`src/rtl/if_prefetch_stage.sv`:
```
// Instruction-fetch prefetch stage. Issues sequential or redirected fetch
// addresses to a pipelined, in-order instruction memory. Returned words are
// buffered in a small queue that feeds the IF/ID register. A redirect flushes
// the queue and marks every request still in flight as stale.
module if_prefetch_stage #(
  parameter int unsigned DEPTH    = 4,
  parameter logic [31:0] RESET_PC = 32'h0000_0000
) (
  input  logic        Clock,
  input  logic        Resetn,
  input  logic        redirect,
  input  logic [31:0] redirect_pc,
  input  logic        stall,
  output logic        im_req,
  output logic [31:0] im_addr,
  input  logic        im_rvalid,
  input  logic [31:0] im_rdata,
  output logic        if_valid,
  output logic [31:0] PC,
  output logic [31:0] if_pc4,
  output logic [31:0] if_Inst
);

  localparam int unsigned AW        = (DEPTH > 1) ? $clog2(DEPTH) : 1;
  localparam int unsigned CW        = $clog2(DEPTH + 1);
  localparam logic [CW:0] DEPTH_EXT = DEPTH[CW:0];

  logic [31:0]   fetch_pc_q, fetch_pc_d;
  logic [AW-1:0] rd_ptr_q, rd_ptr_d;
  logic [AW-1:0] wr_ptr_q, wr_ptr_d;
  logic [AW-1:0] side_rd_q, side_rd_d;
  logic [AW-1:0] side_wr_q, side_wr_d;
  logic [CW-1:0] count_q, count_d;
  logic [CW-1:0] outstanding_q, outstanding_d;
  logic [CW-1:0] drop_cnt_q, drop_cnt_d;
  logic          post_rst_q, post_rst_d;

  // Prefetch queue storage and the PCs of live in-flight requests.
  logic [31:0]   q_pc_q    [DEPTH];
  logic [31:0]   q_inst_q  [DEPTH];
  logic [31:0]   side_pc_q [DEPTH];

  logic          queue_empty;
  logic          space_ok;
  logic          rsp_live;
  logic          push;
  logic          pop;

  // Issue decision, response classification and the IF/ID-facing outputs
  always_comb begin
    queue_empty = (count_q == {CW{1'b0}});
    // Reserving queue space for every in-flight request (stale ones included)
    // means a returning word always has a slot.
    space_ok    = ({1'b0, count_q} + {1'b0, outstanding_q}) < DEPTH_EXT;
    im_req      = !Resetn && !post_rst_q && !redirect && space_ok;
    im_addr     = fetch_pc_q;
    if_valid    = !Resetn && !redirect && !queue_empty;
    if (Resetn) begin
      PC = RESET_PC;
    end else if (queue_empty) begin
      PC = fetch_pc_q;
    end else begin
      PC = q_pc_q[rd_ptr_q];
    end
    if_pc4 = PC + 32'd4;
    if (if_valid) begin
      if_Inst = q_inst_q[rd_ptr_q];
    end else begin
      if_Inst = 32'h0000_0000;
    end
    rsp_live = im_rvalid && (drop_cnt_q == {CW{1'b0}});
    push     = rsp_live && !redirect && !Resetn;
    pop      = if_valid && !stall;
  end

  // Next-state for the fetch address, queue/side-FIFO pointers and counters
  always_comb begin
    fetch_pc_d = fetch_pc_q;
    rd_ptr_d   = rd_ptr_q;
    wr_ptr_d   = wr_ptr_q;
    side_rd_d  = side_rd_q;
    side_wr_d  = side_wr_q;
    count_d    = count_q;
    drop_cnt_d = drop_cnt_q;
    post_rst_d = 1'b0;

    case ({im_req, im_rvalid})
      2'b10:   outstanding_d = outstanding_q + CW'(1'b1);
      2'b01:   outstanding_d = outstanding_q - CW'(1'b1);
      default: outstanding_d = outstanding_q;
    endcase

    if (redirect) begin
      fetch_pc_d = redirect_pc;
      rd_ptr_d   = {AW{1'b0}};
      wr_ptr_d   = {AW{1'b0}};
      side_rd_d  = {AW{1'b0}};
      side_wr_d  = {AW{1'b0}};
      count_d    = {CW{1'b0}};
      // No issue happens in a redirect cycle, so everything still in flight
      // after this edge belongs to the old path and must be discarded.
      drop_cnt_d = outstanding_d;
    end else begin
      if (im_req) begin
        fetch_pc_d = fetch_pc_q + 32'd4;
        side_wr_d  = side_wr_q + AW'(1'b1);
      end else begin
        fetch_pc_d = fetch_pc_q;
        side_wr_d  = side_wr_q;
      end
      if (push) begin
        wr_ptr_d  = wr_ptr_q + AW'(1'b1);
        side_rd_d = side_rd_q + AW'(1'b1);
      end else begin
        wr_ptr_d  = wr_ptr_q;
        side_rd_d = side_rd_q;
      end
      if (im_rvalid && !rsp_live) begin
        drop_cnt_d = drop_cnt_q - CW'(1'b1);
      end else begin
        drop_cnt_d = drop_cnt_q;
      end
      if (pop) begin
        rd_ptr_d = rd_ptr_q + AW'(1'b1);
      end else begin
        rd_ptr_d = rd_ptr_q;
      end
      case ({push, pop})
        2'b10:   count_d = count_q + CW'(1'b1);
        2'b01:   count_d = count_q - CW'(1'b1);
        default: count_d = count_q;
      endcase
    end
  end

  // Control state register with synchronous active-high reset
  always_ff @(posedge Clock) begin
    if (Resetn) begin
      fetch_pc_q    <= RESET_PC;
      rd_ptr_q      <= {AW{1'b0}};
      wr_ptr_q      <= {AW{1'b0}};
      side_rd_q     <= {AW{1'b0}};
      side_wr_q     <= {AW{1'b0}};
      count_q       <= {CW{1'b0}};
      outstanding_q <= {CW{1'b0}};
      drop_cnt_q    <= {CW{1'b0}};
      post_rst_q    <= 1'b1;
    end else begin
      fetch_pc_q    <= fetch_pc_d;
      rd_ptr_q      <= rd_ptr_d;
      wr_ptr_q      <= wr_ptr_d;
      side_rd_q     <= side_rd_d;
      side_wr_q     <= side_wr_d;
      count_q       <= count_d;
      outstanding_q <= outstanding_d;
      drop_cnt_q    <= drop_cnt_d;
      post_rst_q    <= post_rst_d;
    end
  end

  // Data storage; entries are qualified by the pointers so they need no reset
  always_ff @(posedge Clock) begin
    if (push) begin
      q_pc_q[wr_ptr_q]   <= side_pc_q[side_rd_q];
      q_inst_q[wr_ptr_q] <= im_rdata;
    end
    if (im_req) begin
      side_pc_q[side_wr_q] <= fetch_pc_q;
    end
  end

endmodule

```
`config.mk`:
```
export PLATFORM = ihp-sg13g2
export DESIGN_NAME = if_prefetch_stage
export DESIGN_NICKNAME = d
export VERILOG_FILES = /design/src/rtl/if_prefetch_stage.sv
export SDC_FILE = /design/constraint.sdc
export NUM_CORES = 1
export LEC_CHECK = 0
export BUFFER_PORTS_ARGS = -buffer_cell sg13g2_buf_2
export CELL_PAD_IN_SITES_DETAIL_PLACEMENT = 1
export CELL_PAD_IN_SITES_GLOBAL_PLACEMENT = 1
export CORE_MARGIN = 20
export CORE_UTILIZATION = 47
export CTS_BUF_LIST = sg13g2_buf_8
export CTS_CLUSTER_SIZE = 7
export DETAILED_ROUTE_END_ITERATION = 16
export MAX_ROUTING_LAYER = Metal4
export PLACE_DENSITY = 0.8
export SYNTH_ARGS = -nofsm -noshare
export SYNTH_HDL_FRONTEND = slang
export SYNTH_SLANG_ARGS = --single-unit
```
`constraint.sdc`:
```
create_clock -name Clock -period 1.67 [get_ports Clock]
set_input_delay 0.334 -clock Clock [delete_from_list [all_inputs] [get_ports Clock]]
set_output_delay 0.334 -clock Clock [all_outputs]
set_load 0.01 [all_outputs]
```
==> results.toml, run 1 <==
[clock_network]
numCtsBuffers = 80
clock_path_buffers = 3
hold_buffers = 0
cts_tree = "done"
clkLatencyLatePin_ps = 350
cts_htree_levels = 4
clock_tree.root_cell = "buf_8"
clkTransAtPathRegs_ps = 30
clock_sinks = 438

[final_layout]
area_growth_pct = 30.42
final_common_cell = "tiehi"
layout_common_cells = "tiehi, dfrbpq_1, mux2_1, buf_2, buf_1"
fillCellCount = 4672
final_nets = 2662
post_route_cells_drive_above_1_share_pct = 23.54
final_area_um2 = 50500
final_util_pct = 62.16
diodes = 0

[placed_design]
hpwl_um = 66250
io_buffers = 198
place_ws_ps = -688.2
post_dp_cell_area_um2 = 46290
routabilityCongestion = 0.6921

[sta]
drv_slew = 0
fin_worst_skew_ps = 13.55
finalCriticalPeriod_ps = 2541
fmax_ghz = 0.3936
setup_viol = 96
worst_slack_ps = -870.9
max_slew_margin_pct = 79.99
min_period_over_period_pct = 152.1
timing.hold.ws_ps = 162.3
worstMarginPinSlew_ps = 501.6
rsz0062_at_grt = "yes"
hold_violations = 0
drv_fanout = 1

[synthesis]
yosys_warnings = 1
synthesis.area_um2 = 38720
synth_seq_cells = 438
synth.distinct_cells = 35
syn_avg_cell_area_um2 = 23.68
ys_seq_area_share_pct = 55.41
syn_inst = 1635

[outcome]
violations = "max-fanout violations, negative setup slack"
outcome = "complete, but fails checks"

[drt]
wl_metal2_um = 48860
dr_wl_metal4_um = 2065
drc_errors = 0
drt_iter0_markers = 747
routed_wl_um = 89450
viasPerCell = 5.929
dr.pass1.iters = 5
wire_per_inst_um = 34.46
wl_metal3_um = 38530
ant_nets = 0
vias = 15392

[floorplanning]
fp-row-count = 75
taps = 0
die_h_um = 327.0
initial_utilization_pct = 47.66
ios = 199
die-area_um2 = 107000
coreArea_um2 = 81240
die_w_um = 327.0

[critical_path]
critical_path_required_ps = 1340
criticalPathCategory = "register to output pin"
arrival_ps = 2210
critical_path.most_common_cell = "buf_2"
worstPathMaxFanout = 6
slowest_stage = "a221oi_1"
slowest_delay_ps = 290
path_cells = "buf_16 -> mux4_1 -> nand3_1 -> a221oi_1 -> buf_1 -> nand4_1 -> buf_4 -> buf_2 -> nor3_2 -> xor2_1 -> buf_2"
start_kind = "register"
crit_family = "buffers and inverters"
end_kind = "output pin"
path_buf_inv = 5

[global_route]
grt_first_pass_wirelength_um = 131200
grt_pass1_vias = 16954
grt-ovfl-total = 0
antenna_found_initial = 0
grt_max_degree = 17
track_usage_pct = 14.57

[power]
leakagePower_nw = 2052
p_per_area_nw_per_um2 = 498.7
p_seq_share_pct = 63.0
peakVddDrop_mv = 7.390
p_sw_share_pct = 17.28
p_switching_mw = 4.352
p_int_mw = 20.83
pwr-share-clk_pct = 25.5
pwr-share-comb_pct = 11.6

[worst_hold_path]
hp-class = "primary input to register"

[run]
drv_cap = 0
## cell type report
class	count	area [um2]	area share, %
multi-input cells	995	16050	31.78
clock inverters	3	16.33	0.03233
tie cells	438	3179	6.294
clock buffers	82	1934	3.830
flip-flops and latches	438	21460	42.50
repair buffers	613	7700	15.25
inverters	27	159.7	0.3162
## power by group through the flow
stage | Clock [mW] | Sequential [mW] | Combinational, mW
final | 6.41 | 15.9 | 2.92
after detailed placement | 0 | 16.0 | 2.55
after floorplan | 0 | 15.8 | 1.78
after CTS | 6.44 | 15.9 | 2.75
after global routing | 6.84 | 15.9 | 3.12
after global placement | 0 | 15.9 | 2.48
## state kept, by name, summed over array words and instances (netlist names), 3 cells and up, named ones only
name           count
count_q            3
im_addr           32
q_inst_q         128
outstanding_q      3
q_pc_q           128
drop_cnt_q         3
side_pc_q        128
## path summary, 6_finish.rpt
kind / start / to / slack [ps] / depth (start not counted)
setup / recovery: register / if_pc4[24] / -870 / 11
setup reg to reg: count_q[0] / im_addr[25] / -10 / 9
hold / removal: redirect_pc[9] / im_addr[9] / 160 / 3
hold reg to reg: side_pc_q[3][16] / side_pc_q[3][16] / 290 / 2
## kinds of logic (layout without fill, tap and decap cells)
| family | Yosys count | after routing | share of synthesized area (%) |
|---|---|---|---|
| buffers and inverters | 201 | 725 | 4.390 |
| other | 1 | 438 | 0.01874 |
| multiplexers | 491 | 491 | 27.95 |
| flip-flops | 438 | 438 | 55.41 |
| AO/OA/AOI/OAI | 122 | 122 | 3.003 |
| XOR/XNOR | 41 | 41 | 1.537 |
| AND/OR/NAND/NOR | 341 | 341 | 7.684 |
## Yosys cell counts
library cell | number | area (um2)
mux2_1 | 395 | 7167
buf_1 | 118 | 856.4
xnor2_1 | 18 | 261.3
buf_4 | 20 | 290.3
nand2b_1 | 4 | 36.29
a21o_1 | 2 | 25.40
a221oi_1 | 5 | 72.58
nor3_1 | 23 | 208.7
xor2_1 | 23 | 333.8
dfrbpq_1 | 438 | 21460
and4_1 | 3 | 43.55
buf_8 | 3 | 70.76
nor4_2 | 4 | 87.09
or4_1 | 1 | 14.52
mux4_1 | 96 | 3658
and3_1 | 11 | 139.7
or3_1 | 4 | 50.80
and2_1 | 15 | 136.1
inv_1 | 27 | 147.0
tiehi | 1 | 7.258
a21oi_2 | 1 | 14.52
nand3_1 | 30 | 272.2
nor2_1 | 47 | 341.1
nand2_1 | 126 | 914.5
nor3_2 | 1 | 16.33
buf_16 | 1 | 45.36
or2_1 | 2 | 18.14
o21ai_1 | 32 | 290.3
nand4_1 | 19 | 206.8
nor2b_1 | 38 | 344.7
nand3b_1 | 2 | 25.40
nor4_1 | 11 | 119.8
a22oi_1 | 9 | 97.64
a21oi_1 | 73 | 662.3
buf_2 | 32 | 290.3
## worst reg2reg max path: stages (launching register included)
cell	delay, ps
dfrbpq_2	190
buf_1	140
a22oi_1	150
nor2_1	180
nor4_1	200
buf_2	180
buf_8	120
nand3_1	100
mux2_1	150
a21oi_1	120
## layer usage
| metal | GRT usage (%) | part of all wire (%) |
|---|---|---|
| Metal5 | - | 0 |
| Metal4 | 0.3537 | 2.3 |
| Metal3 | 16.74 | 43 |
| Metal2 | 26.06 | 55 |
## metrics by stage
step | power, mW | setup TNS (ps) | instances
after floorplan | 17.62 | -1702 | 2072
after global placement | 18.43 | -74780 | 2461
after detailed placement | 18.54 | -82700 | 2462
after CTS | 25.05 | -31570 | 2578
after global routing | 25.88 | -42130 | 2596
final | 25.19 | -29910 | 2596
## repair_timing
item                                    in CTS  in global routing
pin swaps                                   36                 40
resized for setup                          190                 98
endpoints found under the hold margin        0                  0
endpoints found under the setup margin     105                203
setup buffers                               40                 24
(Power assumes the default switching activity.)
==> run 2, diff against run 1 <==
--- a/config.mk
+++ b/config.mk
@@ -9,12 +9,11 @@
 export CELL_PAD_IN_SITES_DETAIL_PLACEMENT = 1
 export CELL_PAD_IN_SITES_GLOBAL_PLACEMENT = 1
 export CORE_MARGIN = 20
-export CORE_UTILIZATION = 47
-export CTS_BUF_LIST = sg13g2_buf_8
-export CTS_CLUSTER_SIZE = 7
+export CORE_UTILIZATION = 46
+export CTS_CLUSTER_SIZE = 4
 export DETAILED_ROUTE_END_ITERATION = 16
 export MAX_ROUTING_LAYER = Metal4
-export PLACE_DENSITY = 0.8
+export PLACE_DENSITY = 0.79
 export SYNTH_ARGS = -nofsm -noshare
 export SYNTH_HDL_FRONTEND = slang
 export SYNTH_SLANG_ARGS = --single-unit
==> run 2 against run 1 <==
The flow still finishes with violations (max-fanout violations, negative setup slack). Sequential share of layout area shrank 3.4 points. Design area rose by 8.7%. Flip-flop and latch count did not move. Highest routed layer unchanged. Die area rose by 1.9%. Core utilization up 3.7 points. Register-to-register slack hardly changed. Non-clock buffer count up 33. Total power grew 37%. Setup slack lost 23 ps. Global-route usage grew 1.0 points. Final cell count rose by 3.2%.
==> results.toml, run 2 (synthesis results as in run 1) <==
[final_layout]
layout_common_cells = "tiehi, dfrbpq_1, mux2_1, buf_2, buf_1"
final_common_cell = "tiehi"
reg.largest.list = "q_inst_q: 128 flops, q_pc_q: 128 flops, side_pc_q: 128 flops"
post_route_cells_drive_above_1_share_pct = 24.93
final_nets = 2742
final_area_um2 = 54870
multi_input_area_um2 = 16080
fillCellCount = 4590
diodes = 0
final_util_pct = 65.88
regArea_um2 = 21470
area_growth_pct = 41.71

[sta]
drv_fanout = 1
hold_violations = 0
final.setup.tns_ps = -32630
max_slew_margin_pct = 84.81
fmax_ghz = 0.3901
finalCriticalPeriod_ps = 2564
worst_slack_ps = -893.6
drv_slew = 0
worstMarginPinSlew_ps = 380.8
rsz0062_at_grt = "yes"
min_period_over_period_pct = 153.5
fin_worst_skew_ps = 13.13
setup_viol = 113

[critical_path]
rrSetupSlack_ps = -10
timing.rr.start = "count_q[0]"
slowest_delay_ps = 270
critical_path_required_ps = 1340
slowest_stage = "dfrbpq_2"
end_kind = "output pin"
path_cells = "buf_16 -> buf_1 -> mux4_1 -> nand2_2 -> a221oi_1 -> buf_4 -> nand4_1 -> buf_4 -> buf_8 -> nor3_2 -> xor2_1 -> buf_2"
reg2reg_depth = 10
criticalPathCategory = "register to output pin"
start_kind = "register"
worstPathMaxFanout = 8
arrival_ps = 2230
worst_r2r_endpoint = "side_pc_q[2][11]"
critical_path.most_common_cell = "buf_4"

[power]
peakVddDrop_mv = 16.37
power_mw = 34.47
leakagePower_nw = 2004
p_per_area_nw_per_um2 = 628.1

[worst_hold_path]
min_path_cells = 3
hp-class = "primary input to register"
hold_start = "redirect_pc[14]"
hold_end = "im_addr[14]"

[global_route]
grt_first_pass_wirelength_um = 141500
grt_max_degree = 17
track_usage_pct = 15.62
grt-ovfl-total = 0
grt_pass1_vias = 17618
antenna_found_initial = 0

[clock_network]
numCtsBuffers = 127
clock_tree.root_cell = "buf_16"
clock_path_buffers = 3
cts_tree = "done"
clkLatencyLatePin_ps = 340
cts_htree_levels = 4
clkTransAtPathRegs_ps = 20
clock_sinks = 438

[drt]
ant_nets = 0
vias = 16429
drt_iter0_markers = 871
dr.pass1.iters = 5
wire_per_inst_um = 37.11
routed_wl_um = 99450
drc_errors = 0
viasPerCell = 6.130

[floorplanning]
die_h_um = 330.1
initial_utilization_pct = 46.49
die-area_um2 = 109000
ios = 199
fp-row-count = 76
coreArea_um2 = 83290
die_w_um = 330.1
taps = 0

[placed_design]
io_buffers = 198
post_dp_cell_area_um2 = 46430
hpwl_um = 66070
routabilityCongestion = 0.6834
place_ws_ps = -501.4

[run]
drv_cap = 0

[outcome]
violations = "max-fanout violations, negative setup slack"
outcome = "complete, but fails checks"
[run 2: changes by cell type in the layout (fill, tap and decap cells not counted), moves of 7 or more]
cell | previous run | this run
buf_1 | 201 | 241
buf_16 | 31 | 159
buf_2 | 266 | 249
buf_4 | 32 | 39
buf_8 | 165 | 93
nor2b_1 | 28 | 18
nor2b_2 | 10 | 20
[run 2: repair_timing]
item | CTS | global route
setup buffers | 33 | 51
resized for setup | 209 | 101
pin swaps | 30 | 33
setup endpoints to repair | 167 | 230
hold buffers | 0 | 0
[run 2: area by class of cell]
| class | count | share of cell area, % |
|---|---|---|
| Clock buffer | 135 | 10.74 |
| Clock inverter | 1 | 0.01323 |
| Inverter | 27 | 0.2910 |
| Multi-Input combinational cell | 995 | 29.31 |
| Sequential cell | 438 | 39.12 |
| Tie cell | 438 | 5.793 |
| Timing Repair Buffer | 646 | 14.73 |
[run 2: worst max-delay path by stage]
stage	start	end	slack, ps	cells past startpoint
6_report	register	if_pc4[22]	-890	12
5_1_grt	register	if_pc4[25]	-1080	13
4_1_cts	register	if_pc4[28]	-870	11
3_5_place_dp	register	if_pc4[21]	-500	11
3_3_place_gp	register	if_pc4[19]	-450	11
2_1_floorplan	Resetn	if_pc4[29]	-120	10
[run 2: metrics by stage]
step	cells	hold slack [ps]
CTS	2645	130.6
finish	2680	185.7
global placement	2481	273.1
detailed placement	2481	283.0
global route	2680	118.3
floorplan	2072	262.5
[run 2: critical path: cells and delay by family, from the launching register on]
kind,cells,cell delay (ps)
compound gates,1,180
xor+xnor,1,160
buf+inv,6,780
flops,1,270
mux,1,190
simple gates,3,330
[run 2: report_power, final]
part	total [mW]	internal (mW)	switching, mW
combinational	3.04	1.74	1.30
sequential	15.9	15.5	0.393
clock	15.5	11.2	4.30
[run 2: routing by layer]
layer | routed length (um) | track usage [%] | part of all wire [%]
Metal4 | 3603 | 0.4933 | 3.6
Metal5 | 0 | - | 0
Metal3 | 40290 | 16.78 | 41
Metal2 | 55560 | 29.29 | 56
==> run 3, diff against run 2 <==
--- a/config.mk
+++ b/config.mk
@@ -10,10 +10,12 @@
 export CELL_PAD_IN_SITES_GLOBAL_PLACEMENT = 1
 export CORE_MARGIN = 20
 export CORE_UTILIZATION = 46
-export CTS_CLUSTER_SIZE = 4
+export CTS_CLUSTER_SIZE = 6
 export DETAILED_ROUTE_END_ITERATION = 16
 export MAX_ROUTING_LAYER = Metal4
 export PLACE_DENSITY = 0.79
+export REMOVE_ABC_BUFFERS = 1
+export SLEW_MARGIN = 20
 export SYNTH_ARGS = -nofsm -noshare
 export SYNTH_HDL_FRONTEND = slang
 export SYNTH_SLANG_ARGS = --single-unit
==> run 3 against run 2 <==
The run still ends with max-fanout violations, negative setup slack unresolved. First-iteration DRC count rose by 51%. Fmax down 2.5%. Clock-buffer cell count fell by 38. Clock power fell by 21%. Critical path type unchanged. Total power down 9.2%. Sequential power about the same. Sequential share of layout area grew 0.95 points. Clock skew is 3.7 ps lower. Combinational power rose by 5%. Largest cell class unchanged.
==> results.toml, run 3 (synthesis results as in run 1) <==
[drt]
wire_per_inst_um = 40.93
wl_metal2_um = 58580
dr.pass1.iters = 5
drt_iter0_markers = 1315
viasPerCell = 6.387
wl_metal3_um = 43270
ant_nets = 0
routed_wl_um = 109100
dr_wl_metal4_um = 7266
drc_errors = 0
vias = 17027

[clock_network]
numCtsBuffers = 90
cts_htree_levels = 4
clock_path_buffers = 3
clock_tree.root_cell = "buf_16"
cts_tree = "done"
clock_sinks = 438
clkTransAtPathRegs_ps = 30
hold_buffers = 0
clkLatencyLatePin_ps = 330

[floorplanning]
initial_utilization_pct = 46.49
ios = 199
die-area_um2 = 109000
die_w_um = 330.1
coreArea_um2 = 83290
die_h_um = 330.1
fp-row-count = 76
taps = 0

[outcome]
violations = "max-fanout violations, negative setup slack"
outcome = "complete, but fails checks"

[critical_path]
rrSetupSlack_ps = -90
end_kind = "output pin"
slowest_stage = "dfrbpq_1"
arrival_ps = 2300
critical_path_required_ps = 1340
timing.rr.start = "im_addr[5]"
start_kind = "register"
worstPathMaxFanout = 8
slowest_delay_ps = 200
reg2reg_depth = 8
worst_r2r_endpoint = "im_addr[15]"
criticalPathCategory = "register to output pin"
path_cells = "buf_8 -> buf_1 -> mux4_1 -> nand3_1 -> a221oi_1 -> buf_2 -> buf_8 -> nand4_1 -> buf_4 -> nor4_2 -> xor2_1 -> buf_2"

[final_layout]
post_route_cells_drive_above_1_share_pct = 24.64
layout_common_cells = "tiehi, dfrbpq_1, mux2_1, buf_2, buf_1"
area_growth_pct = 38.34
final_nets = 2730
diodes = 0
fillCellCount = 4650
final_common_cell = "tiehi"
reg.largest.list = "q_inst_q: 128 flops, q_pc_q: 128 flops, side_pc_q: 128 flops"

[placed_design]
io_buffers = 198
place_ws_ps = -544.3
routabilityCongestion = 0.6776
hpwl_um = 69710

[sta]
max_slew_margin_pct = 85.05
setup_viol = 95
rsz0062_at_grt = "yes"
fmax_ghz = 0.3802
worstMarginPinSlew_ps = 374.9
min_period_over_period_pct = 157.5
drv_fanout = 1
fin_worst_skew_ps = 9.437
finalCriticalPeriod_ps = 2630
drv_slew = 0
worst_slack_ps = -960.2
hold_violations = 0

[global_route]
track_usage_pct = 16.23
grt_first_pass_wirelength_um = 145300
grt-ovfl-total = 0
antenna_found_initial = 0
grt_max_degree = 17
grt_pass1_vias = 17523

[power]
power_mw = 31.30
peakVddDrop_mv = 17.84
p_per_area_nw_per_um2 = 584.2
leakagePower_nw = 2051

[worst_hold_path]
hold_start = "redirect_pc[9]"
min_path_cells = 3
hp-class = "primary input to register"
hold_end = "im_addr[9]"

[run]
drv_cap = 0
## run 3: cell types whose count changed in the layout (fill, tap and decap cells not counted), sizes merged
cell and delta:
inv -1, buf -13
## run 3: area by class of cell
class                           count  area (um2)  share of cell area [%]
Inverter                           27       165.1                  0.3082
Timing Repair Buffer              671        8270                   15.44
Sequential cell                   438       21460                   40.07
Multi-Input combinational cell    995       16090                   30.04
Clock buffer                       97        4400                   8.214
Tie cell                          438        3179                   5.934
## run 3: what timing repair did
item | 4_1_cts | 5_1_grt
setup buffers | 50 | 61
pin swaps | 49 | 54
gates resized for setup | 261 | 115
setup endpoints to repair | 98 | 138
## run 3: per-layer routing
| layer | vias to the layer above | share of wire (%) | track usage, % |
|---|---|---|---|
| Metal1 | 7909 | - | - |
| Metal2 | 8379 | 54 | 29.86 |
| Metal3 | 739 | 40 | 17.63 |
| Metal4 | 0 | 6.7 | 0.8457 |
| Metal5 | - | 0 | - |
## run 3: worst max-delay path by stage
stage | endpoint | start
6_report | if_pc4[28] | register
5_1_grt | if_pc4[28] | register
4_1_cts | if_pc4[28] | register
3_5_place_dp | if_pc4[28] | register
3_3_place_gp | if_pc4[17] | register
2_1_floorplan | q_inst_q[1][0] | im_rvalid
## run 3: worst max-delay path: cells and delay by family, from the launching register on
kind | cells | cell delay [ps]
buffers and inverters | 6 | 740
AOI/OAI and AO/OA | 1 | 190
and+or+nand+nor | 3 | 470
xor gates and xnor gates | 1 | 190
muxes | 1 | 180
DFF | 1 | 200
## run 3: stage by stage
stage	instances	area (um2)	hold WS [ps]	TNS, ps	utilization, %
4_1_cts	2637	52520	145.3	-26580	63.06
6_report	2666	53570	189.6	-35570	64.32
5_1_grt	2666	53570	148.0	-47360	64.32
2_1_floorplan	1898	40340	262.5	-915920	-
3_3_place_gp	2504	46160	276.3	-51210	55.42
3_5_place_dp	2504	46160	282.8	-64640	55.42
## run 3: power by group
part	switching, mW	internal (mW)	total [mW]
registers	0.426	15.5	16.0
clock network	3.75	8.41	12.2
logic	1.38	1.80	3.18
